This design was run with a modified .lib file in place of the original IHP SG13G2 PDK's. Gate delays, capacitances and power were changed (see the excerpt below), so these are not the results of the original IHP SG13G2. The PDK's .lef, .gds and wire RC files are unchanged.

File: config.mk
export PLATFORM = ihp-sg13g2
export DESIGN_NAME = pipe_ctrl
export DESIGN_NICKNAME = d
export VERILOG_FILES = /design/src/rtl/pipe_ctrl_pkg.sv /design/src/rtl/pipe_ctrl_decode.sv /design/src/rtl/pipe_ctrl.sv
export SDC_FILE = /design/constraint.sdc
export NUM_CORES = 1
export LEC_CHECK = 0
export BUFFER_PORTS_ARGS = -buffer_cell sg13g2_buf_2
export CAP_MARGIN = 30
export CORE_MARGIN = 22
export CORE_UTILIZATION = 45
export CTS_BUF_LIST = sg13g2_buf_16
export DETAILED_ROUTE_END_ITERATION = 8
export LIB_FILES = /design/modified/sg13g2_stdcell_typ_1p20V_25C.lib
export PLACE_DENSITY_LB_ADDON = 0.05
export SYNTH_ARGS = -nofsm -noshare
export SYNTH_HDL_FRONTEND = slang
export SYNTH_SLANG_ARGS = --single-unit
export TNS_END_PERCENT = 20
File: constraint.sdc
create_clock -name clk -period 1.9 [get_ports clk]
set_clock_uncertainty 0.15 [all_clocks]
set_input_delay 0 -clock clk [delete_from_list [all_inputs] [get_ports clk]]
set_output_delay 0 -clock clk [all_outputs]
set_load 0.01 [all_outputs]
File: src/rtl/pipe_ctrl_pkg.sv
// pipe_ctrl_pkg: encodings, control bundle layout and helpers shared by the MIPS pipeline control unit
package pipe_ctrl_pkg;
  localparam logic [5:0] OP_SPECIAL = 6'h00;
  localparam logic [5:0] OP_J       = 6'h02;
  localparam logic [5:0] OP_JAL     = 6'h03;
  localparam logic [5:0] OP_BEQ     = 6'h04;
  localparam logic [5:0] OP_BNE     = 6'h05;
  localparam logic [5:0] OP_ADDIU   = 6'h09;
  localparam logic [5:0] OP_ORI     = 6'h0d;
  localparam logic [5:0] OP_LUI     = 6'h0f;
  localparam logic [5:0] OP_LW      = 6'h23;
  localparam logic [5:0] OP_SW      = 6'h2b;

  localparam logic [5:0] FN_JR    = 6'h08;
  localparam logic [5:0] FN_JALR  = 6'h09;
  localparam logic [5:0] FN_MFHI  = 6'h10;
  localparam logic [5:0] FN_MFLO  = 6'h12;
  localparam logic [5:0] FN_MULT  = 6'h18;
  localparam logic [5:0] FN_MULTU = 6'h19;
  localparam logic [5:0] FN_DIV   = 6'h1a;
  localparam logic [5:0] FN_DIVU  = 6'h1b;
  localparam logic [5:0] FN_ADDU  = 6'h21;
  localparam logic [5:0] FN_SUBU  = 6'h23;
  localparam logic [5:0] FN_SLT   = 6'h2a;

  typedef enum logic [1:0] {NPC_PC4, NPC_BR, NPC_J, NPC_JR} npc_sel_e;
  typedef enum logic [1:0] {EXT_ZERO, EXT_SIGN, EXT_LUI} ext_e;
  typedef enum logic [2:0] {ALU_ADD, ALU_SUB, ALU_OR, ALU_SLT, ALU_LUI} alu_e;
  typedef enum logic [1:0] {DS_ALU, DS_DM, DS_PC8, DS_MD} ds_e;
  typedef enum logic [2:0] {MD_NONE, MD_MULT, MD_MULTU, MD_DIV, MD_DIVU, MD_MFHI, MD_MFLO} md_e;

  typedef struct packed {
    npc_sel_e    npc_sel;
    logic        npc_op;
    ext_e        ext_op;
    logic        alu_src;
    alu_e        alu_op;
    logic        mem_write;
    ds_e         data_src;
    logic        reg_write;
    md_e         md_op;
    logic [4:0]  a3;
    logic [1:0]  tnew;
  } ctrl_t;

  localparam int CTRL_W = $bits(ctrl_t);

  localparam int OFF_TNEW    = 0;
  localparam int OFF_A3      = 2;
  localparam int OFF_MD_OP   = 7;
  localparam int OFF_RW      = 10;
  localparam int OFF_DS      = 11;
  localparam int OFF_MW      = 13;
  localparam int OFF_ALU_OP  = 14;
  localparam int OFF_ALU_SRC = 17;
  localparam int OFF_EXT     = 18;
  localparam int OFF_NPC_OP  = 20;
  localparam int OFF_NPC_SEL = 21;

  localparam ctrl_t CTRL_NOP = '0;

  localparam logic [1:0] FWD_RF = 2'd0;
  localparam logic [1:0] FWD_W  = 2'd1;
  localparam logic [1:0] FWD_M  = 2'd2;
  localparam logic [1:0] FWD_E  = 2'd3;

  localparam logic [1:0] TUSE_0    = 2'd0;
  localparam logic [1:0] TUSE_1    = 2'd1;
  localparam logic [1:0] TUSE_2    = 2'd2;
  localparam logic [1:0] TUSE_NONE = 2'd3;

  localparam logic [1:0] TNEW_0   = 2'd0;
  localparam logic [1:0] TNEW_ALU = 2'd1;
  localparam logic [1:0] TNEW_LW  = 2'd2;

  function automatic logic hit(ctrl_t c, logic [4:0] r);
    return c.reg_write && c.a3 == r && r != 5'd0;
  endfunction

  function automatic logic [1:0] tdec(logic [1:0] t);
    return t == 2'd0 ? 2'd0 : t - 2'd1;
  endfunction
endpackage

File: src/rtl/pipe_ctrl_decode.sv
// ctrl_decode: combinational ID-stage decode of one instruction into control bundle, source regs and Tuse
module ctrl_decode
  import pipe_ctrl_pkg::*;
(
  input  logic [31:0] instr,
  output ctrl_t       ctrl,
  output logic [4:0]  src_rs,
  output logic [4:0]  src_rt,
  output logic [1:0]  tuse_rs,
  output logic [1:0]  tuse_rt,
  output logic        illegal
);
  logic [5:0] op, fn;
  logic [4:0] rs, rt, rd;
  assign op = instr[31:26];
  assign rs = instr[25:21];
  assign rt = instr[20:16];
  assign rd = instr[15:11];
  assign fn = instr[5:0];
  // Unused source fields read as $0 so hazard and forward logic never match on them
  assign src_rs = tuse_rs == TUSE_NONE ? 5'd0 : rs;
  assign src_rt = tuse_rt == TUSE_NONE ? 5'd0 : rt;
  always_comb begin
    ctrl    = CTRL_NOP;
    tuse_rs = TUSE_NONE;
    tuse_rt = TUSE_NONE;
    illegal = 1'b0;
    case (op)
      OP_SPECIAL: case (fn)
        FN_ADDU, FN_SUBU, FN_SLT: begin
          ctrl.alu_op    = fn == FN_ADDU ? ALU_ADD : (fn == FN_SUBU ? ALU_SUB : ALU_SLT);
          ctrl.reg_write = 1'b1;
          ctrl.a3        = rd;
          ctrl.tnew      = TNEW_ALU;
          tuse_rs        = TUSE_1;
          tuse_rt        = TUSE_1;
        end
        FN_JR: begin
          ctrl.npc_sel = NPC_JR;
          tuse_rs      = TUSE_0;
        end
        FN_JALR: begin
          ctrl.npc_sel   = NPC_JR;
          ctrl.data_src  = DS_PC8;
          ctrl.reg_write = 1'b1;
          ctrl.a3        = rd;
          ctrl.tnew      = TNEW_0;
          tuse_rs        = TUSE_0;
        end
        FN_MULT, FN_MULTU, FN_DIV, FN_DIVU: begin
          ctrl.md_op = md_e'({1'b0, fn[1:0]} + 3'd1);
          tuse_rs    = TUSE_1;
          tuse_rt    = TUSE_1;
        end
        FN_MFHI, FN_MFLO: begin
          ctrl.md_op     = fn == FN_MFHI ? MD_MFHI : MD_MFLO;
          ctrl.data_src  = DS_MD;
          ctrl.reg_write = 1'b1;
          ctrl.a3        = rd;
          ctrl.tnew      = TNEW_ALU;
        end
        default: illegal = instr != 32'd0;
      endcase
      OP_BEQ, OP_BNE: begin
        ctrl.npc_sel = NPC_BR;
        ctrl.npc_op  = op[0];
        ctrl.ext_op  = EXT_SIGN;
        tuse_rs      = TUSE_0;
        tuse_rt      = TUSE_0;
      end
      OP_ADDIU, OP_ORI: begin
        ctrl.ext_op    = op == OP_ADDIU ? EXT_SIGN : EXT_ZERO;
        ctrl.alu_op    = op == OP_ADDIU ? ALU_ADD : ALU_OR;
        ctrl.alu_src   = 1'b1;
        ctrl.reg_write = 1'b1;
        ctrl.a3        = rt;
        ctrl.tnew      = TNEW_ALU;
        tuse_rs        = TUSE_1;
      end
      OP_LUI: begin
        ctrl.ext_op    = EXT_LUI;
        ctrl.alu_op    = ALU_LUI;
        ctrl.alu_src   = 1'b1;
        ctrl.reg_write = 1'b1;
        ctrl.a3        = rt;
        ctrl.tnew      = TNEW_ALU;
      end
      OP_LW: begin
        ctrl.ext_op    = EXT_SIGN;
        ctrl.alu_src   = 1'b1;
        ctrl.data_src  = DS_DM;
        ctrl.reg_write = 1'b1;
        ctrl.a3        = rt;
        ctrl.tnew      = TNEW_LW;
        tuse_rs        = TUSE_1;
      end
      OP_SW: begin
        ctrl.ext_op    = EXT_SIGN;
        ctrl.alu_src   = 1'b1;
        ctrl.mem_write = 1'b1;
        tuse_rs        = TUSE_1;
        tuse_rt        = TUSE_2;
      end
      OP_J: ctrl.npc_sel = NPC_J;
      OP_JAL: begin
        ctrl.npc_sel   = NPC_J;
        ctrl.data_src  = DS_PC8;
        ctrl.reg_write = 1'b1;
        ctrl.a3        = 5'd31;
        ctrl.tnew      = TNEW_0;
      end
      default: illegal = 1'b1;
    endcase
  end
endmodule

File: src/rtl/pipe_ctrl.sv
// pipe_ctrl: E/M/W control registers, Tuse/Tnew hazard detection, forwarding selects and mult/div busy window
module pipe_ctrl
  import pipe_ctrl_pkg::*;
#(
  parameter int MULT_LAT = 5,
  parameter int DIV_LAT  = 10,
  parameter int FWD_EN   = 1
) (
  input  logic              clk,
  input  logic              reset_n,
  input  logic [31:0]       instr_D,
  input  logic              mem_wait,
  output logic              stall_D,
  output logic              illegal_D,
  output logic [CTRL_W-1:0] ctrl_E,
  output logic [CTRL_W-1:0] ctrl_M,
  output logic [CTRL_W-1:0] ctrl_W,
  output logic [1:0]        fwd_rs_D,
  output logic [1:0]        fwd_rt_D,
  output logic [1:0]        fwd_rs_E,
  output logic [1:0]        fwd_rt_E,
  output logic              fwd_rt_M,
  output logic              md_start,
  output logic              md_busy
);
  localparam int CW = $clog2((MULT_LAT > DIV_LAT ? MULT_LAT : DIV_LAT) + 1);

  ctrl_t          dec_c, e_q, e_d, m_q, m_d, w_q, w_d;
  logic [4:0]     src_rs, src_rt, rs_e_q, rs_e_d, rt_e_q, rt_e_d, rt_m_q, rt_m_d;
  logic [1:0]     tuse_rs, tuse_rt;
  logic [CW-1:0]  cnt_q, cnt_d;
  logic           data_hz, md_hz;

  ctrl_decode u_dec (
    .instr   (instr_D),
    .ctrl    (dec_c),
    .src_rs  (src_rs),
    .src_rt  (src_rt),
    .tuse_rs (tuse_rs),
    .tuse_rt (tuse_rt),
    .illegal (illegal_D)
  );

  // Without forwarding any in-flight writer in E or M blocks; W is covered by write-first RF
  function automatic logic hz(ctrl_t e, ctrl_t m, logic [4:0] r, logic [1:0] tuse);
    if (FWD_EN == 0) return hit(e, r) || hit(m, r);
    return hit(e, r) ? e.tnew > tuse : hit(m, r) && m.tnew > tuse;
  endfunction

  function automatic logic [1:0] fwd_d(ctrl_t e, ctrl_t m, ctrl_t w, logic [4:0] r);
    return hit(e, r) ? ((e.tnew == 2'd0 && e.data_src == DS_PC8) ? FWD_E : FWD_RF) :
           hit(m, r) ? (m.tnew == 2'd0 ? FWD_M : FWD_RF) :
           hit(w, r) ? FWD_W : FWD_RF;
  endfunction

  function automatic logic [1:0] fwd_e(ctrl_t m, ctrl_t w, logic [4:0] r);
    return hit(m, r) ? (m.tnew == 2'd0 ? FWD_M : FWD_RF) : hit(w, r) ? FWD_W : FWD_RF;
  endfunction

  always_comb begin
    data_hz  = hz(e_q, m_q, src_rs, tuse_rs) || hz(e_q, m_q, src_rt, tuse_rt);
    md_start = e_q.md_op inside {MD_MULT, MD_MULTU, MD_DIV, MD_DIVU} && !mem_wait;
    md_busy  = md_start || cnt_q != '0;
    md_hz    = dec_c.md_op != MD_NONE && md_busy;
    stall_D  = data_hz || md_hz;
    fwd_rs_D = FWD_EN != 0 ? fwd_d(e_q, m_q, w_q, src_rs) : FWD_RF;
    fwd_rt_D = FWD_EN != 0 ? fwd_d(e_q, m_q, w_q, src_rt) : FWD_RF;
    fwd_rs_E = FWD_EN != 0 ? fwd_e(m_q, w_q, rs_e_q) : FWD_RF;
    fwd_rt_E = FWD_EN != 0 ? fwd_e(m_q, w_q, rt_e_q) : FWD_RF;
    fwd_rt_M = FWD_EN != 0 && hit(w_q, rt_m_q);
  end

  // The busy counter runs on every edge, even while mem_wait freezes the pipe
  always_comb begin
    cnt_d = md_start ? (e_q.md_op inside {MD_DIV, MD_DIVU} ? CW'(DIV_LAT) : CW'(MULT_LAT)) :
            (cnt_q != '0 ? cnt_q - CW'(1) : cnt_q);
    e_d    = mem_wait ? e_q : (stall_D ? CTRL_NOP : dec_c);
    rs_e_d = mem_wait ? rs_e_q : (stall_D ? 5'd0 : src_rs);
    rt_e_d = mem_wait ? rt_e_q : (stall_D ? 5'd0 : src_rt);
    m_d      = e_q;
    m_d.tnew = tdec(e_q.tnew);
    if (mem_wait) m_d = m_q;
    rt_m_d   = mem_wait ? rt_m_q : rt_e_q;
    w_d      = m_q;
    w_d.tnew = tdec(m_q.tnew);
    if (mem_wait) w_d = w_q;
  end

  always_ff @(posedge clk or negedge reset_n) begin
    if (!reset_n) begin
      e_q    <= CTRL_NOP;
      m_q    <= CTRL_NOP;
      w_q    <= CTRL_NOP;
      rs_e_q <= '0;
      rt_e_q <= '0;
      rt_m_q <= '0;
      cnt_q  <= '0;
    end else begin
      e_q    <= e_d;
      m_q    <= m_d;
      w_q    <= w_d;
      rs_e_q <= rs_e_d;
      rt_e_q <= rt_e_d;
      rt_m_q <= rt_m_d;
      cnt_q  <= cnt_d;
    end
  end

  assign ctrl_E = e_q;
  assign ctrl_M = m_q;
  assign ctrl_W = w_q;
endmodule
File: ihp-sg13g2_excerpts/config.mk
# From ihp-sg13g2/config.mk (excerpt)
# A value set with ?= is a default, which the design's own settings replace.
export DONT_USE_CELLS += \
sg13g2_lgcp_1 \
sg13g2_sighold \
sg13g2_slgcp_1 \
sg13g2_dfrbp_2
export MIN_ROUTING_LAYER    ?= Metal2
export MAX_ROUTING_LAYER    ?= Metal5
File: ihp-sg13g2_excerpts/tech.lef
# From ihp-sg13g2/lef/sg13g2_tech.lef (excerpt)
LAYER Metal1
  TYPE ROUTING ;
  DIRECTION HORIZONTAL ;
  PITCH 0.42 ;
  WIDTH 0.16 ;
END Metal1
LAYER Metal2
  TYPE ROUTING ;
  DIRECTION VERTICAL ;
  PITCH 0.48 ;
  WIDTH 0.20 ;
END Metal2
LAYER Metal3
  TYPE ROUTING ;
  DIRECTION HORIZONTAL ;
  PITCH 0.42 ;
  WIDTH 0.20 ;
END Metal3
LAYER Metal4
  TYPE ROUTING ;
  DIRECTION VERTICAL ;
  PITCH 0.48 ;
  WIDTH 0.20 ;
END Metal4
LAYER Metal5
  TYPE ROUTING ;
  DIRECTION HORIZONTAL ;
  PITCH 0.42 ;
  WIDTH 0.20 ;
END Metal5
# From ihp-sg13g2/lef/sg13g2_stdcell.lef (excerpt)
SITE CoreSite
  CLASS CORE ;
  SIZE 0.48 BY 3.78 ;
END CoreSite
File: ihp-sg13g2_excerpts/setRC.tcl
# From ihp-sg13g2/setRC.tcl (excerpt)
# kohm/um and pF/um, for estimates until the routed wires are extracted.
set_layer_rc -layer Metal2 -resistance 2.53519E-03 -capacitance 1.69121E-04
set_layer_rc -layer Metal3 -resistance 1.54329E-03 -capacitance 1.82832E-04
set_layer_rc -layer Metal4 -resistance 6.31424E-04 -capacitance 1.66454E-04
set_layer_rc -layer Metal5 -resistance 6.84051E-04 -capacitance 8.57431E-05
set_wire_rc -signal -resistance 2.07259E-03 -capacitance 1.73072E-04
set_wire_rc -clock -resistance 2.48603E-03 -capacitance 1.44812E-04
File: ihp-sg13g2_excerpts/modified/cells.lib
/* modified .lib (not the original values) */
/* An excerpt, not the whole library; the values are the modified ones that the flow read. It holds,
   for a selection of cell families, the type with the most total area after synthesis (run 1). It
   also covers part of the worst setup path after synthesis (run 1). Some of that path's arcs have
   their delay table, with only the index points near the path's slews and loads. Where several
   tables fit an arc's edges, the slowest sets its delay; tables that set no delay on this path are
   left out. The other tables are samples, cut to their first index points. Everything else is left
   out. */
/* /design/modified/sg13g2_stdcell_typ_1p20V_25C.lib (modified) */
library (sg13g2_stdcell_typ_1p20V_25C) {
  delay_model : table_lookup;
  capacitive_load_unit (1,pf);
  leakage_power_unit : "1pW";
  time_unit : "1ns";
  voltage_unit : "1V";
  nom_voltage : 1.2;
  power_lut_template (POWER_7x7ds1) {
    variable_1 : input_transition_time;
    variable_2 : total_output_net_capacitance;
  }
  lu_table_template (TIMING_DELAY_7x7ds1) {
    variable_1 : input_net_transition;
    variable_2 : total_output_net_capacitance;
  }
  power_lut_template (passive_POWER_7x1ds1) {
    variable_1 : input_transition_time;
  }
  cell (sg13g2_a21o_1) {
    area : 12.7008;
    cell_leakage_power : 384.659;
    pin (X) {
      direction : "output";
      function : "((A1*A2)+B1)";
    }
    pin (A1) {
      direction : "input";
      capacitance : 0.00220124;
    }
    pin (A2) {
      direction : "input";
      capacitance : 0.00227395;
    }
    pin (B1) {
      direction : "input";
      capacitance : 0.00213162;
    }
  }
  cell (sg13g2_a221oi_1) {
    area : 14.5152;
    pin (Y) {
      direction : "output";
      function : "!((A1*A2)+(B1*B2)+C1)";
      timing () {
        related_pin : "B1";
        timing_sense : negative_unate;
        timing_type : combinational;
        when : "(A1 * !A2 * B2 * !C1)";
        cell_rise (TIMING_DELAY_7x7ds1) {
          index_1 ("0.0186, 0.0966");
          index_2 ("0.001, 0.0234");
          values ( \
            "0.13361, 0.414725", \
            "0.170947, 0.45633" \
          );
        }
      }
    }
    pin (A1) {
      direction : "input";
      capacitance : 0.00240291;
    }
    pin (A2) {
      direction : "input";
      capacitance : 0.002432;
    }
    pin (B1) {
      direction : "input";
      capacitance : 0.00236887;
    }
    pin (B2) {
      direction : "input";
      capacitance : 0.00244668;
    }
    pin (C1) {
      direction : "input";
      capacitance : 0.00231328;
    }
  }
  cell (sg13g2_and2_1) {
    area : 9.072;
    cell_leakage_power : 232.561;
    pin (X) {
      direction : "output";
      function : "(A*B)";
      timing () {
        related_pin : "A";
        timing_sense : positive_unate;
        timing_type : combinational;
        cell_rise (TIMING_DELAY_7x7ds1) {
          index_1 ("0.0186, 0.0966");
          index_2 ("0.001, 0.0234, 0.039");
          values ( \
            "0.078231, 0.159397, 0.210966", \
            "0.116215, 0.198529, 0.250009" \
          );
        }
      }
    }
    pin (A) {
      direction : "input";
      capacitance : 0.00183064;
    }
    pin (B) {
      direction : "input";
      capacitance : 0.00182601;
    }
  }
  cell (sg13g2_buf_1) {
    area : 7.2576;
    cell_leakage_power : 246.007;
    pin (X) {
      direction : "output";
      function : "A";
    }
    pin (A) {
      direction : "input";
      capacitance : 0.00208232;
    }
  }
  cell (sg13g2_buf_4) {
    area : 14.5152;
    pin (X) {
      direction : "output";
      function : "A";
      timing () {
        related_pin : "A";
        timing_sense : positive_unate;
        timing_type : combinational;
        cell_fall (TIMING_DELAY_7x7ds1) {
          index_1 ("0.0186, 0.0966, 0.174");
          index_2 ("0.001, 0.0936, 0.156");
          values ( \
            "0.0824269, 0.167173, 0.213918", \
            "0.131796, 0.217873, 0.264825", \
            "0.164373, 0.253204, 0.300114" \
          );
        }
      }
    }
    pin (A) {
      direction : "input";
      capacitance : 0.00340598;
    }
  }
  cell (sg13g2_dfrbpq_1) {
    area : 48.9888;
    cell_leakage_power : 1230.34;
    pin (Q) {
      direction : "output";
      function : "IQ";
      timing () {
        related_pin : "CLK";
        timing_sense : non_unate;
        timing_type : rising_edge;
        cell_fall (TIMING_DELAY_7x7ds1) {
          index_1 ("0.0186, 0.0966");
          index_2 ("0.001, 0.0234");
          values ( \
            "0.141942, 0.192389", \
            "0.176542, 0.227105" \
          );
        }
      }
    }
    pin (CLK) {
      direction : "input";
      capacitance : 0.00224344;
      internal_power () {
        rise_power (passive_POWER_7x1ds1) {
          index_1 ("0.0186, 0.0966");
          values ( \
            "0.0101631, 0.00980766" \
          );
        }
      }
    }
    pin (D) {
      direction : "input";
      capacitance : 0.00114989;
    }
    pin (RESET_B) {
      direction : "input";
      capacitance : 0.00412019;
    }
    ff (IQ,IQN) {
      clear : "RESET_B'";
      clocked_on : "CLK";
      next_state : "D";
    }
  }
  cell (sg13g2_inv_1) {
    area : 5.4432;
    cell_leakage_power : 155.618;
    pin (Y) {
      direction : "output";
      function : "!(A)";
      timing () {
        related_pin : "A";
        timing_sense : negative_unate;
        timing_type : combinational;
        cell_rise (TIMING_DELAY_7x7ds1) {
          index_1 ("0.0186, 0.0966, 0.174");
          index_2 ("0.001, 0.0234");
          values ( \
            "0.0168631, 0.0696155", \
            "0.0326634, 0.104451", \
            "0.0405566, 0.132045" \
          );
        }
      }
    }
    pin (A) {
      direction : "input";
      capacitance : 0.00197854;
    }
  }
  cell (sg13g2_mux2_1) {
    area : 18.144;
    cell_leakage_power : 652.798;
    pin (X) {
      direction : "output";
      function : "(!S*A0)+(S*A1)";
      timing () {
        related_pin : "A0";
        timing_sense : positive_unate;
        timing_type : combinational;
        cell_rise (TIMING_DELAY_7x7ds1) {
          index_1 ("0.0186, 0.0966");
          index_2 ("0.001, 0.0234, 0.039");
          values ( \
            "0.087094, 0.164946, 0.213881", \
            "0.126244, 0.204463, 0.253504" \
          );
        }
      }
      internal_power () {
        related_pin : "S";
        rise_power (POWER_7x7ds1) {
          index_1 ("0.0186, 0.0966");
          index_2 ("0.001, 0.0234, 0.039");
          values ( \
            "0.00962138, 0.0100248, 0.010054", \
            "0.00952456, 0.00990753, 0.00996944" \
          );
        }
      }
    }
    pin (A0) {
      direction : "input";
      capacitance : 0.00261372;
    }
    pin (A1) {
      direction : "input";
      capacitance : 0.00271153;
    }
    pin (S) {
      direction : "input";
      capacitance : 0.00474729;
    }
  }
  cell (sg13g2_nand2_1) {
    area : 7.2576;
    cell_leakage_power : 110.494;
    pin (Y) {
      direction : "output";
      function : "!(A*B)";
    }
    pin (A) {
      direction : "input";
      capacitance : 0.00222217;
    }
    pin (B) {
      direction : "input";
      capacitance : 0.00229315;
    }
  }
  cell (sg13g2_nand4_1) {
    area : 10.8864;
    pin (Y) {
      direction : "output";
      function : "!(A*B*C*D)";
      timing () {
        related_pin : "C";
        timing_sense : negative_unate;
        timing_type : combinational;
        cell_fall (TIMING_DELAY_7x7ds1) {
          index_1 ("0.0186, 0.0966, 0.174");
          index_2 ("0.001, 0.0234");
          values ( \
            "0.102155, 0.331677", \
            "0.135244, 0.370362", \
            "0.158364, 0.403989" \
          );
        }
      }
    }
    pin (A) {
      direction : "input";
      capacitance : 0.00221069;
    }
    pin (B) {
      direction : "input";
      capacitance : 0.00231796;
    }
    pin (C) {
      direction : "input";
      capacitance : 0.00233238;
    }
    pin (D) {
      direction : "input";
      capacitance : 0.00230949;
    }
  }
  cell (sg13g2_nor4_1) {
    area : 10.8864;
    cell_leakage_power : 218.478;
    pin (Y) {
      direction : "output";
      function : "!(A+B+C+D)";
      timing () {
        related_pin : "A";
        timing_sense : negative_unate;
        timing_type : combinational;
        cell_rise (TIMING_DELAY_7x7ds1) {
          index_1 ("0.0186, 0.0966");
          index_2 ("0.001, 0.0234");
          values ( \
            "0.0915373, 0.302256", \
            "0.111517, 0.322852" \
          );
        }
      }
    }
    pin (A) {
      direction : "input";
      capacitance : 0.00241927;
    }
    pin (B) {
      direction : "input";
      capacitance : 0.00243243;
    }
    pin (C) {
      direction : "input";
      capacitance : 0.00240759;
    }
    pin (D) {
      direction : "input";
      capacitance : 0.0022944;
    }
  }
  cell (sg13g2_o21ai_1) {
    area : 9.072;
    cell_leakage_power : 281.141;
    pin (Y) {
      direction : "output";
      function : "!((A1+A2)*B1)";
      timing () {
        related_pin : "A1";
        timing_sense : negative_unate;
        timing_type : combinational;
        cell_rise (TIMING_DELAY_7x7ds1) {
          index_1 ("0.0186, 0.0966, 0.174");
          index_2 ("0.001, 0.0234");
          values ( \
            "0.0501311, 0.16772", \
            "0.0715112, 0.192024", \
            "0.085413, 0.212824" \
          );
        }
      }
    }
    pin (A1) {
      direction : "input";
      capacitance : 0.00259609;
    }
    pin (A2) {
      direction : "input";
      capacitance : 0.00257226;
    }
    pin (B1) {
      direction : "input";
      capacitance : 0.00247142;
    }
  }
  cell (sg13g2_or2_1) {
    area : 9.072;
    cell_leakage_power : 141.321;
    pin (X) {
      direction : "output";
      function : "(A+B)";
    }
    pin (A) {
      direction : "input";
      capacitance : 0.00244406;
    }
    pin (B) {
      direction : "input";
      capacitance : 0.00227415;
    }
  }
  cell (sg13g2_or4_1) {
    area : 14.5152;
    pin (X) {
      direction : "output";
      function : "(A+B+C+D)";
      timing () {
        related_pin : "D";
        timing_sense : positive_unate;
        timing_type : combinational;
        cell_fall (TIMING_DELAY_7x7ds1) {
          index_1 ("0.0966, 0.174, 0.3294");
          index_2 ("0.001, 0.0234, 0.039");
          values ( \
            "0.214883, 0.327211, 0.380767", \
            "0.245807, 0.35865, 0.412599", \
            "0.295109, 0.40998, 0.464299" \
          );
        }
      }
    }
    pin (A) {
      direction : "input";
      capacitance : 0.00256197;
    }
    pin (B) {
      direction : "input";
      capacitance : 0.00247218;
    }
    pin (C) {
      direction : "input";
      capacitance : 0.00243975;
    }
    pin (D) {
      direction : "input";
      capacitance : 0.00235847;
    }
  }
  cell (sg13g2_xor2_1) {
    area : 14.5152;
    cell_leakage_power : 264.288;
    pin (X) {
      direction : "output";
      function : "(A^B)";
      timing () {
        related_pin : "B";
        timing_sense : positive_unate;
        timing_type : combinational;
        when : "!A";
        cell_fall (TIMING_DELAY_7x7ds1) {
          index_1 ("0.0186, 0.0966");
          index_2 ("0.001, 0.0234");
          values ( \
            "0.0947285, 0.165995", \
            "0.131248, 0.204205" \
          );
        }
      }
      internal_power () {
        related_pin : "B";
        rise_power (POWER_7x7ds1) {
          index_1 ("0.0186, 0.0966, 0.174");
          index_2 ("0.001, 0.0234, 0.039");
          values ( \
            "0.0118003, 0.011105, 0.0107455", \
            "0.010643, 0.0105508, 0.0103186", \
            "0.0103846, 0.0104197, 0.0102493" \
          );
        }
      }
    }
    pin (A) {
      direction : "input";
      capacitance : 0.00459622;
    }
    pin (B) {
      direction : "input";
      capacitance : 0.00410849;
    }
  }
}
(results with the modified .lib)
=== Word level (Yosys, flattened, before mapping) ===
Index checks and enable logic that the tools add are counted.

* Add/sub/neg operators: 4
* Magnitude comparators: 4
* Eq/ne operators: 38
* Multiplexer cells: 51
* Reductions and logical operators: 62

{| class="wikitable"
|+ Operator list
! kind !! number
|-
| 5-bit == test || 11
|-
| 6-bit by 5-bit == test with 1-bit output (second input constant) || 6
|-
| 32-bit nonzero test || 1
|-
| 6-bit by 4-bit == test with 1-bit output (second input constant) || 5
|-
| 6-bit == test (second input constant) || 5
|-
| 2-bit 2-to-1 mux || 15
|-
| 2-bit case mux with 3 select lines || 5
|-
| 7-bit case mux with 4 select lines || 1
|-
| 1-bit logical AND || 27
|-
| 5-bit nonzero test || 5
|-
| 23-bit 2-to-1 mux || 1
|-
| 5-bit 2-to-1 mux || 4
|-
| 5-bit OR reduction || 3
|-
| 7-bit case mux with 2 select lines || 1
|-
| 6-bit by 2-bit == test with 1-bit output (second input constant) || 2
|-
| 6-bit by 3-bit == test with 1-bit output (second input constant) || 2
|-
| 1-bit 2-to-1 mux || 12
|-
| 4-bit 2-to-1 mux || 3
|-
| 4-bit OR reduction || 3
|-
| 11-bit OR reduction || 1
|-
| 2-bit OR reduction || 5
|-
| 3-bit 2-to-1 mux || 3
|-
| 3-bit case mux with 3 select lines || 1
|-
| 9-bit OR reduction || 1
|-
| 21 further kinds || 36
|}

* Register bits: 88
* Input port bits: 35
* Output and inout bits: 82
* Word-level logic and storage cells: 196

=== Longest topological paths before layout ===
Gate-level depths: netlist (run 1).

* Word-level depth: 14
* Mapped depth: 11
* Gate-level depth less buffers: 7

=== Cells and area by module ===
Synthesis (run 1) repeated with hierarchy kept, for this count alone.

* Cell total of the unflattened synthesis: 623
* Area, all modules: 10282.1 um^2

{| class="wikitable"
|+ Modules (own cells, without submodules)
! module !! times used !! cells each !! area an instance (um^2) !! sequential area each (um^2)
|-
| pipe_ctrl || 1 || 488 || 9037.5 || 4311.0
|-
| ctrl_decode || 1 || 135 || 1244.6 || 0.0
|}

=== Worst setup path before layout (run 1) ===
OpenSTA, ideal clock, no wires.

* Path type: reg2reg
* Start: register m_q (netlist bit ctrl_M[2])
* End: register e_q (netlist bit ctrl_E[14])
* Library setup time: 0.112 ns
* Arrival: 1.698 ns
* Required time: 1.638 ns
* Slack: -0.060 ns
* Cell stages (with the launch flop): 11
* Path buffers: 3
* Clock period less this slack: 1.960 ns
* Cell sequence: dfrbpq_1 buf_4 xor2_1 nor4_1 nand4_1 or4_1 a221oi_1 buf_2 buf_4 nor3_1 a21o_1

* Cells in the longest elaborated chain, start to end: 8
* Elaborated cells on any way between the ends: 13
* Those cells by class: eq/ne: 2; mux: 3; reduce/logical: 8

{| class="wikitable"
|+ Ends and longest elaborated chain
! item !! line !! text
|-
| start: declaration || pipe_ctrl.sv:28 || <nowiki>ctrl_t dec_c, e_q, e_d, m_q, m_d, w_q, w_d;</nowiki>
|-
| start signal: assignment || pipe_ctrl.sv:100 || <nowiki>m_q <= m_d;</nowiki>
|-
| 5-bit == test || pipe_ctrl_pkg.sv:77 || <nowiki>return c.reg_write && c.a3 == r && r != 5'd0;</nowiki>
|-
| 1-bit logical AND (2 in a row) || pipe_ctrl_pkg.sv:77 ||
|-
| 1-bit logical AND || pipe_ctrl.sv:47 || <nowiki>return hit(e, r) ? e.tnew > tuse : hit(m, r) && m.tnew > tuse;</nowiki>
|-
| 1-bit 2-to-1 mux || pipe_ctrl.sv:47 ||
|-
| 1-bit logical OR (*) || pipe_ctrl.sv:61 || <nowiki>data_hz = hz(e_q, m_q, src_rs, tuse_rs) || hz(e_q, m_q, src_rt, tuse_rt);</nowiki>
|-
| 1-bit logical OR (*) || pipe_ctrl.sv:65 || <nowiki>stall_D = data_hz || md_hz;</nowiki>
|-
| 23-bit 2-to-1 mux (*) || pipe_ctrl.sv:77 || <nowiki>e_d = mem_wait ? e_q : (stall_D ? CTRL_NOP : dec_c);</nowiki>
|-
| end signal: assignment || pipe_ctrl.sv:91 || <nowiki>e_q <= CTRL_NOP;</nowiki>
|-
| end signal: assignment || pipe_ctrl.sv:99 || <nowiki>e_q <= e_d;</nowiki>
|-
| end: declaration || pipe_ctrl.sv:28 ||
|}

Mark *: on every way between the ends. The rest lies on a longest branch, timed or not.
A chain may end at the register's enable or synchronous reset.

=== Worst setup path in the final report (run 1) ===
* Start: register m_q (netlist bit ctrl_M[3])
* End: output stall_D

* Cells in the longest elaborated chain, start to end: 7
* Elaborated cells on any way between the ends: 12
* Those cells by class: eq/ne: 2; mux: 2; reduce/logical: 8

{| class="wikitable"
|+ Ends and longest elaborated chain
! item !! line !! text
|-
| 5-bit == test || pipe_ctrl_pkg.sv:77 ||
|-
| 1-bit logical AND (2 in a row) || pipe_ctrl_pkg.sv:77 ||
|-
| 1-bit logical AND || pipe_ctrl.sv:47 ||
|-
| 1-bit 2-to-1 mux || pipe_ctrl.sv:47 ||
|-
| 1-bit logical OR (*) || pipe_ctrl.sv:61 ||
|-
| 1-bit logical OR (*) || pipe_ctrl.sv:65 ||
|-
| end: declaration || pipe_ctrl.sv:13 || <nowiki>output logic stall_D,</nowiki>
|}

Marked as above.

=== Use of the excerpt's cells after synthesis (run 1) ===
{| class="wikitable"
|+ Cells by type
! cell !! number !! area (um^2)
|-
| dfrbpq_1 || 85 || 4164.0
|-
| mux2_1 || 45 || 816.5
|-
| xor2_1 || 30 || 435.5
|-
| a21o_1 || 34 || 431.8
|-
| and2_1 || 39 || 353.8
|-
| nor4_1 || 30 || 326.6
|-
| nand2_1 || 36 || 261.3
|-
| o21ai_1 || 26 || 235.9
|-
| buf_1 || 31 || 225.0
|-
| nand4_1 || 14 || 152.4
|-
| inv_1 || 23 || 125.2
|-
| buf_4 || 7 || 101.6
|-
| a221oi_1 || 6 || 87.1
|-
| or2_1 || 7 || 63.5
|-
| or4_1 || 3 || 43.5
|-
| types not in the excerpt (15) || 153 || 1654.2
|-
| total || 569 || 9477.9
|}

=== Cell delays on the worst setup path before layout (run 1) ===
OpenSTA, ideal clock, no wires.

* Path type: reg2reg
* Clock arrival at the launching flip-flop: 0.0000 ns

{| class="wikitable"
|+ Arcs
! cell !! pins !! edge in and out !! slew at the input (ns) !! load (pF) !! cell delay (ns)
|-
| dfrbpq_1 || CLK->Q || rise->fall || 0.0000 || 0.0133 || 0.1613
|-
| buf_4 || A->X || fall->fall || 0.0457 || 0.0228 || 0.1197
|-
| xor2_1 || B->X || fall->fall || 0.0437 || 0.0024 || 0.1111
|-
| nor4_1 || A->Y || fall->rise || 0.0496 || 0.0024 || 0.1128
|-
| nand4_1 || C->Y || rise->fall || 0.0846 || 0.0067 || 0.1899
|-
| or4_1 || D->X || fall->fall || 0.1542 || 0.0024 || 0.2448
|-
| a221oi_1 || B1->Y || fall->rise || 0.0534 || 0.0046 || 0.1952
|-
| buf_2 || A->X || rise->rise || 0.1793 || 0.0254 || 0.2082
|-
| buf_4 || A->X || rise->rise || 0.0884 || 0.0241 || 0.1680
|-
| nor3_1 || A->Y || rise->fall || 0.0575 || 0.0022 || 0.0368
|-
| a21o_1 || A2->X || fall->fall || 0.0341 || 0.0012 || 0.1501
|}

* Arrival: 1.6980 ns
* Required time: 1.6379 ns
* Slack: -0.0601 ns

(results with the modified .lib)
==> results of run 1 <==
[power by group]
group / internal, uW / switching, uW
Clock: 1720 / 544
Combinational: 298 / 204
Sequential: 2320 / 50.4
Total: 4340 / 799
[final timing paths]
path	startpoint	end	cells past startpoint
max	ctrl_M[3]	stall_D	10
max reg2reg	ctrl_M[3]	rt_e_q[0]	10
min	instr_D[2]	ctrl_E[8]	5
min reg2reg	ctrl_W[1]	ctrl_W[1]	2
min in group asynchronous	reset_n	ctrl_M[2]	2
max in group asynchronous	reset_n	ctrl_W[9]	4
[cell type report]
cell class,instances,area (um^2)
sequential,85,4170
multi-input combinational,411,4710
clock buffer,17,771
timing repair buffer,254,2430
clock inverter,11,59.9
fill,1150,8560
inverter,23,125
[state kept, by name (all words and copies together) (netlist names)]
| name | cells |
|---|---|
| cnt_q | 4 |
| ctrl_E | 22 |
| ctrl_M | 22 |
| ctrl_W | 22 |
| rs_e_q | 5 |
| rt_e_q | 5 |
| rt_m_q | 5 |
[critical path: cells and delay by family (launching register included)]
kind            cells  cell delay, ns
buf+inv             3            0.42
flops               1            0.17
xor+xnor            1            0.12
compound gates      1            0.22
simple gates        5            0.70
[what timing repair did]
| item | in CTS | in global routing |
|---|---|---|
| hold endpoints to repair | 21 | 0 |
| hold buffers | 20 | 0 |
| setup buffers | 5 | 2 |
| pin swaps | 14 | 21 |
| gates resized for setup | 8 | 11 |
| endpoints found under the setup margin | 25 | 34 |
[stage by stage]
| step | cells | area (um^2) | setup TNS (ns) | total power (uW) | setup slack (ns) |
|---|---|---|---|---|---|
| after floorplan | 569 | 9490 | -0.0119 | 2670 | -0.00148 |
| after global placement | 746 | 10900 | -0.364 | 2850 | -0.0266 |
| after detailed placement | 746 | 10900 | -2.52 | 2860 | -0.144 |
| after CTS | 799 | 12200 | -3.91 | 5160 | -0.208 |
| after global routing | 801 | 12300 | -5.64 | 5290 | -0.294 |
| final | 801 | 12300 | -2.38 | 5140 | -0.164 |
[Yosys cell counts (23+ instances only)]
library cell / instances / area, um^2
a21o_1: 34 / 432
and2_1: 39 / 354
buf_1: 31 / 225
dfrbpq_1: 85 / 4160
inv_1: 23 / 125
mux2_1: 45 / 816
nand2_1: 36 / 261
nor2_1: 28 / 203
nor3_1: 30 / 272
nor4_1: 30 / 327
o21ai_1: 26 / 236
xnor2_1: 25 / 363
xor2_1: 30 / 435
[routing by layer]
layer   global-route usage [%]  vias to the layer above  wire [um]
Metal5                       0                        -          0
Metal4                   0.326                        0        725
Metal3                    14.2                      114      10600
Metal2                    21.9                     2259      12200
Metal1                       -                     2499          -
[logic make-up (layout without fill, tap and decap cells)]
| group | after synthesis | after routing | share of synthesized area [%] |
|---|---|---|---|
| AND/OR/NAND/NOR | 221 | 221 | 21.4 |
| AO/OA/AOI/OAI | 90 | 90 | 10.5 |
| flip-flops | 85 | 85 | 43.9 |
| buffers and inverters | 73 | 305 | 7.14 |
| XOR/XNOR | 55 | 55 | 8.42 |
| multiplexers | 45 | 45 | 8.61 |
==> qor.yml, run 1 <==
sta:
  relSlewSlack_pct: 85.7
  fin_crit_sh_pct: 109
  setup_ws_ns: -0.164
  period_needed_ns: 2.06
  max_clock_freq_ghz: 0.485
  worst_hold_slack_ns: 0.0312
  worst_slew_pin_slew_ns: 0.358
  setup_viol: 25
  hold_viol: 0
  fanout_violations: 1
  drv_slew: 0
  rsz0062_at_grt: "yes"
floorplan:
  rows: 38
  die_area_mm2: 0.0358
  die_x_um: 189
  n_tap_cell: 0
  floorplan.initialDensity_pct: 45.5
  die_height_um: 189
  core_mm2: 0.0208
  ios: 117
power:
  ir_worst_vdd_mv: 5.84
  power_density_mw_per_mm2: 419
  p_leak_uw: 1.37
synthesis:
  netlist_area_mm2: 0.00948
  netlist-cell-type-count: 30
  syn_nets: 604
  syn-mean-instance-area_um2: 16.7
  synth_ff_type: "dfrbpq_1"
  synth_seq_area_share_pct: 43.9
  ys_warn_count: 1
  ys_ff_latch: 85
  syn_inst: 569
cts:
  cts_root_buf: "buf_16"
  clockBufferDepth: 2
  cts.clk_slew.worst_paths_ns: 0.04
  cts_tree: "done"
  cts-buffers-inserted: 17
  cts-htree-levels: 4
  clock_latency_ns: 0.29
  cts.sinks: 85
routing:
  viasPerCell: 6.08
  remaining_drc_errors: 0
  dr.pass1.iters: 4
  wire_per_inst_um: 29.4
  ant_nets: 0
  drt_iter0_markers: 257
  vias: 4872
  totalWireLength_um: 23500
layout:
  drive_gt1_share_pct: 20.3
  postLayoutCoreUtil_pct: 58.9
  synthToLayoutAreaGrowth_pct: 29.4
  antenna_cells: 0
  final_common_cell: "buf_2"
  final_cell_mix: "124 x buf_2, 100 x buf_1, 83 x dfrbpq_1"
  nets: 827
setup_path:
  max_stage_delay_ns: 0.28
  critPathKind: "flip-flop to primary output"
  cp_max_fo: 3
  cp_data_required_time_ns: 1.75
  cp_cell_sequence: "xor2_1 -> nor4_2 -> nand4_1 -> or4_1 -> a221oi_1 -> buf_2 -> buf_8 -> nor2_2 -> nand2_2 -> buf_8"
  r2r_slack_ns: -0.12
  end_kind: "primary output"
  crit_slowest_cell: "or4_1"
  crit_arrival_ns: 1.91
  start_kind: "flip-flop"
  crit_top_cell: "buf_8"
run_status:
  status: "complete, but fails checks"
  violations: "max-fanout violations, negative setup slack"
place:
  io_buffers: 116
  hpwlAfterDp_um: 18300
  gp_congestion: 0.537
global_route:
  grt_pass1_vias: 5162
  grt.overflow.total: 0
  grt_max_degree: 17
  grt_antenna_before_repair: 0
  grt.total_usage_pct: 8.87
  grt_pass1_wl_um: 36000
hold_path:
  min_path_type: "input pin to flip-flop"
job:
  drv_cap: 0
No activity file was read; power rests on OpenSTA's default activity.
==> run 2, diff against run 1 <==
==> constraint.sdc (replaced) <==
create_clock -name clk -period 2.5 [get_ports clk]
set_clock_uncertainty 0.15 [all_clocks]
set_input_delay 0 -clock clk [delete_from_list [all_inputs] [get_ports clk]]
set_output_delay 0 -clock clk [all_outputs]
set_load 0.05 [all_outputs]
(results with the modified .lib)
==> run 2 against run 1 <==
- the flow finishes with violations (max-fanout violations)
- via count shrank 3.1%
- register-to-register slack gained 0.32 ns
- sequential cell count is the same
- cell area shrank 4.9%
- cell count shrank 6.5%
- utilization shrank 2.9 points
- wire length shrank 4.1%
- sequential power shrank 24%
- combinational power shrank 19%
- critical path depth grew 2
- largest power group unchanged
- highest routed layer unchanged
==> qor.yml, run 2 (synthesized netlist as in run 1, its figures left out) <==
run_status:
  status: "complete, but fails checks"
  violations: "max-fanout violations"
setup_path:
  crit_arrival_ns: 2.19  # +0.28 ns
  crit_slowest_cell: "dlygate4sd3_1"
  r2r_end: "rt_e_q[3]"
  critPathKind: "input pin to primary output"
  crit_top_cell: "buf_2"
  crit-reg2reg-launch: "ctrl_M[4]"
  reg2regPathDepth: 11  # +1
  cp_max_fo: 6  # +3
  cp_data_required_time_ns: 2.35  # +0.60 ns
  crit_family: "buffers and inverters"
  cp_cell_sequence: "dlygate4sd3_1 -> buf_2 -> nor2b_1 -> o21ai_1 -> a221oi_1 -> buf_2 -> or2_1 -> and3_1 -> a22oi_1 -> buf_1 -> nand2_1 -> buf_4"
  max_stage_delay_ns: 0.47  # +0.19 ns
  r2r_slack_ns: 0.20  # +0.32 ns
  path_buf_inv: 5  # +2
  end_kind: "primary output"
  start_kind: "input pin"
layout:
  drive_gt1_share_pct: 18.7  # -1.7 points
  final-seq-area_mm2: 0.00416  # about the same
  fill_cells: 1148  # -0.17%
  postLayoutCellArea_mm2: 0.0117  # -4.9%
  final_common_cell: "buf_2"
  final_cell_mix: "120 x buf_2, 85 x dfrbpq_1, 57 x buf_1"
  multi_input_area_mm2: 0.00464  # -1.4%
  antenna_cells: 0  # unchanged
  nets: 775  # -6.3%
  synthToLayoutAreaGrowth_pct: 23.1
cts:
  clockBufferDepth: 2  # unchanged
  cts.clk_slew.worst_paths_ns: 0.04  # about the same
  cts_root_buf: "buf_16"
  clock_latency_ns: 0.29  # about the same
  cts-htree-levels: 4  # unchanged
  cts-buffers-inserted: 17  # unchanged
  cts_tree: "done"
  cts.sinks: 85  # unchanged
floorplan:
  die_height_um: 189  # unchanged
  floorplan.initialDensity_pct: 45.5  # unchanged
  core_mm2: 0.0208  # unchanged
  n_tap_cell: 0  # unchanged
  die_area_mm2: 0.0358  # unchanged
  rows: 38  # unchanged
  die_x_um: 189  # unchanged
  ios: 117  # unchanged
place:
  hpwlAfterDp_um: 17500  # -4.7%
  gp_congestion: 0.547  # +1.9%
  io_buffers: 116  # unchanged
  place_area_mm2: 0.0104  # -4.9%
routing:
  wire_per_inst_um: 30.1  # +2.6%
  dr.pass1.iters: 4  # unchanged
  remaining_drc_errors: 0  # unchanged
  totalWireLength_um: 22600  # -4.1%
  ant_nets: 0  # unchanged
  vias: 4721  # -3.1%
  drt_iter0_markers: 318  # +24%
  viasPerCell: 6.30  # +3.6%
global_route:
  grt_pass1_vias: 4830  # -6.4%
  grt_max_degree: 17  # unchanged
  grt_pass1_wl_um: 34700  # -3.8%
  grt_antenna_before_repair: 0  # unchanged
  grt.overflow.total: 0  # unchanged
  grt.total_usage_pct: 8.62  # -0.25 points
sta:
  setup_viol: 0  # -100%
  fin_crit_sh_pct: 93.7
  relSlewSlack_pct: 82.1  # -3.6 points
  fanout_violations: 1  # unchanged
  worst_slew_pin_slew_ns: 0.448  # +0.0896 ns
  max_clock_freq_ghz: 0.427
  period_needed_ns: 2.34
  hold_viol: 0  # unchanged
  setup_tns_ns: 0  # +2.38 ns
  rsz0062_at_grt: "no"
  drv_slew: 0  # unchanged
power:
  ir_worst_vdd_mv: 3.92  # -33%
  total_power_uw: 3930  # -23%
  power_density_mw_per_mm2: 337  # -20%
  p_leak_uw: 1.45  # +5.4%
hold_path:
  min_path_cells: 5  # unchanged
  hold_end: "ctrl_E[7]"
  min_path_type: "input pin to flip-flop"
  min-delay-start: "instr_D[30]"
job:
  drv_cap: 0  # unchanged
run 2: worst min-delay path, delay by kind of cell:
kind	cells	cell delay, ns
AO/OA/AOI/OAI	1	0.15
buffers and inverters	1	0.08
AND/OR/NAND/NOR	3	0.18
run 2: how the worst max path moves through the flow:
stage,from,to,slack [ns],cells past startpoint
after floorplan,ctrl_M[2],ctrl_E[14],0.35,10
after global placement,ctrl_E[3],rs_e_q[0],0.31,9
after detailed placement,ctrl_E[3],rs_e_q[1],0.25,9
after CTS,instr_D[2],stall_D,0.02,11
after global routing,ctrl_M[6],stall_D,0.002,10
final,instr_D[1],stall_D,0.16,12
run 2: power by group:
group | internal [uW] | switching (uW) | total [uW]
Clock | 1310 | 410 | 1720
Combinational | 216 | 192 | 408
Sequential | 1760 | 43.6 | 1810
Total | 3290 | 646 | 3930
run 2: area by class of cell:
type                    instances  area share [%]
multi-input cells             411            39.8
flip-flops and latches         85            35.7
repair buffers                202            16.4
clock buffers                  17            6.61
inverters                      23            1.07
clock inverters                11           0.513
run 2: repair_timing:
action	4_1_cts	5_1_grt
gates resized for setup	1	3
pin swaps	0	3
setup buffers	0	10
hold endpoints to repair	23	1
setup endpoints to repair	1	1
hold buffers	24	1
run 2: per-stage QoR:
step | cells | hold slack, ns | setup WS [ns] | utilization, %
floorplan | 569 | -0.0608 | 0.349 | -
global route | 749 | 0.0104 | 0.00173 | 56.0
CTS | 739 | 0.000406 | 0.0208 | 55.6
finish | 749 | 0.00918 | 0.157 | 56.0
detailed placement | 687 | 0.116 | 0.251 | 49.8
global placement | 687 | 0.107 | 0.309 | 49.8
run 2: layer usage:
| layer | vias up | wire [um] | GRT usage (%) |
|---|---|---|---|
| Metal5 | - | 0 | 0 |
| Metal4 | 0 | 656 | 0.163 |
| Metal3 | 128 | 10200 | 13.9 |
| Metal2 | 2198 | 11700 | 21.2 |
| Metal1 | 2395 | - | - |
==> run 3, diff against run 2 <==
Settings changed: CELL_PAD_IN_SITES_DETAIL_PLACEMENT from default to 1, CELL_PAD_IN_SITES_GLOBAL_PLACEMENT from default to 2, CORE_UTILIZATION 45 to 40.
(results with the modified .lib)
==> run 3 against run 2 <==
- via count decreased by 1.5%
- the run still ends with max-fanout violations unresolved
- critical path type unchanged
- highest routed layer unchanged
- register-to-register slack improved by 0.11 ns
- setup slack improved by 0.036 ns
- sequential power about the same
- maximum frequency increased by 1.5%
- largest cell class unchanged
==> qor.yml, run 3 (synthesized netlist as in run 1, its figures left out) <==
place:
  io_buffers: 116  # unchanged
  hpwlAfterDp_um: 19900  # +14%
  place_area_mm2: 0.0104  # +0.18%
  gp_congestion: 0.547  # about the same
sta:
  worst_slew_pin_slew_ns: 0.488  # +0.0403 ns
  setup_viol: 0  # unchanged
  relSlewSlack_pct: 80.5  # -1.6 points
  fanout_violations: 1  # unchanged
  hold_viol: 0  # unchanged
  period_needed_ns: 2.31  # -0.0355 ns
  max_clock_freq_ghz: 0.433  # +1.5%
  fin_crit_sh_pct: 92.3  # -1.4 points
  drv_slew: 0  # unchanged
  rsz0062_at_grt: "no"
  setup_tns_ns: 0  # unchanged
setup_path:
  crit_arrival_ns: 2.16  # -0.03 ns
  max_stage_delay_ns: 0.50  # +0.03 ns
  cp_cell_sequence: "dlygate4sd3_1 -> buf_2 -> xor2_1 -> nor4_1 -> and3_1 -> nor3_1 -> a22oi_1 -> buf_1 -> nand2_1 -> buf_8"
  critPathKind: "input pin to primary output"
  reg2regPathDepth: 9  # -2
  cp_data_required_time_ns: 2.35  # about the same
  r2r_slack_ns: 0.31  # +0.11 ns
  r2r_end: "rt_e_q[1]"
  crit_slowest_cell: "dlygate4sd3_1"
  endpoint: "stall_D"
  path_buf_inv: 4  # -1
  crit_family: "buffers and inverters"
  start_kind: "input pin"
  cp_max_fo: 8  # +2
  crit_start: "instr_D[16]"
  crit-reg2reg-launch: "ctrl_E[6]"
  path_depth: 10  # -2
  end_kind: "primary output"
layout:
  synthToLayoutAreaGrowth_pct: 22.5
  nets: 769  # -0.77%
  antenna_cells: 0  # unchanged
  postLayoutCellArea_mm2: 0.0116  # -0.51%
  fill_cells: 1566  # +36%
  final_cell_mix: "117 x buf_2, 84 x dfrbpq_1, 56 x buf_1"
  drive_gt1_share_pct: 18.6  # -0.12 points
  final_common_cell: "buf_2"
floorplan:
  die_area_mm2: 0.0392  # +9.5%
  die_x_um: 198  # +4.7%
  die_height_um: 198  # +4.7%
  n_tap_cell: 0  # unchanged
  floorplan.initialDensity_pct: 40.8  # -4.7 points
  core_mm2: 0.0232  # +12%
  rows: 40  # +5.3%
  ios: 117  # unchanged
routing:
  ant_nets: 0  # unchanged
  wire_per_inst_um: 33.8  # +12%
  viasPerCell: 6.26  # -0.71%
  totalWireLength_um: 25100  # +11%
  remaining_drc_errors: 0  # unchanged
  dr.pass1.iters: 4  # unchanged
  drt_iter0_markers: 158  # -50%
  vias: 4650  # -1.5%
global_route:
  grt_antenna_before_repair: 0  # unchanged
  grt_max_degree: 17  # unchanged
  grt_pass1_wl_um: 38200  # +10%
  grt_pass1_vias: 5131  # +6.2%
  grt.overflow.total: 0  # unchanged
  grt.total_usage_pct: 8.67  # +0.057 points
cts:
  cts_root_buf: "buf_16"
  clock_latency_ns: 0.29  # about the same
  cts.sinks: 85  # unchanged
  clockBufferDepth: 2  # unchanged
  cts-htree-levels: 4  # unchanged
  cts.clk_slew.worst_paths_ns: 0.04  # about the same
  cts_tree: "done"
  cts-buffers-inserted: 17  # unchanged
power:
  seq_power_share_pct: 45.8  # about the same
  sw_frac_of_total_pct: 16.7  # +0.26 points
  ir_worst_vdd_mv: 25.5  # +550%
  power_density_mw_per_mm2: 340  # +0.77%
  p_clk_share_pct: 43.6  # about the same
  combPwrFrac_pct: 10.6  # +0.2 points
  power_switching_uw: 657  # +1.8%
  p_leak_uw: 1.65  # +14%
  intPower_uw: 3280  # about the same
run_status:
  violations: "max-fanout violations"
  status: "complete, but fails checks"
hold_path:
  min_path_type: "input pin to flip-flop"
job:
  drv_cap: 0  # unchanged
-- run 3: changes by cell type in the layout (fill, tap and decap cells not counted), sizes merged --
cell         previous run  this run
dlygate4sd3            24        21
buf                   195       192
-- run 3: worst reg2reg max path: cells and delay by family (launching register included) --
family	cells	stage delay, ns
and+or+nand+nor	4	0.60
buffers and inverters	2	0.46
DFF	1	0.25
xor gates and xnor gates	1	0.21
AOI/OAI and AO/OA	2	0.43
-- run 3: worst min-delay path by stage --
stage / from / to / cells past startpoint
after floorplan: reset_n / cnt_q[0] / 0
after global placement: ctrl_W[1] / ctrl_W[1] / 2
after detailed placement: ctrl_W[1] / ctrl_W[1] / 2
after global routing: instr_D[1] / ctrl_E[9] / 6
after CTS: instr_D[1] / ctrl_E[9] / 6
final: instr_D[1] / ctrl_E[9] / 6
-- run 3: layout make-up --
class,count,area (um^2),share of cell area [%]
Timing Repair Buffer,196,1850,15.9
Inverter,23,125,1.08
Sequential cell,85,4170,35.9
Multi-Input combinational cell,411,4640,40.0
Clock inverter,11,59.9,0.516
Clock buffer,17,771,6.64
-- run 3: what timing repair did --
item / 4_1_cts / 5_1_grt
setup buffers: 2 / 2
pin swaps: 0 / 2
setup endpoints to repair: 1 / 1
hold buffers: 21 / 0
resized for setup: 1 / 5
hold endpoints to repair: 24 / 0
-- run 3: routing by layer --
| layer | up-vias | track usage (%) | routed length [um] |
|---|---|---|---|
| Metal2 | 2206 | 20.8 | 12700 |
| Metal3 | 55 | 14.6 | 11900 |
| Metal4 | 0 | 0.0569 | 435 |
| Metal5 | - | 0 | 0 |
| Metal1 | 2389 | - | - |
-- run 3: metrics by stage --
stage               util (%)  worst slack, ns  hold slack, ns  power [uW]  cells
floorplan                  -            0.349         -0.0608        2080    569
global placement        44.7            0.224           0.104        2210    690
detailed placement      44.7            0.191           0.114        2220    690
CTS                     49.8           0.0107         0.00367        3970    741
global route            50.0           0.0216          0.0272        4060    743
finish                  50.0            0.193         0.00775        3940    743
-- run 3: power by group through the flow --
stage	Clock [uW]	Sequential, uW	Combinational (uW)
6_report	1720	1800	418
5_1_grt	1790	1810	452
4_1_cts	1740	1810	421
3_5_place_dp	0	1820	394
3_3_place_gp	0	1820	385
2_1_floorplan	0	1850	232
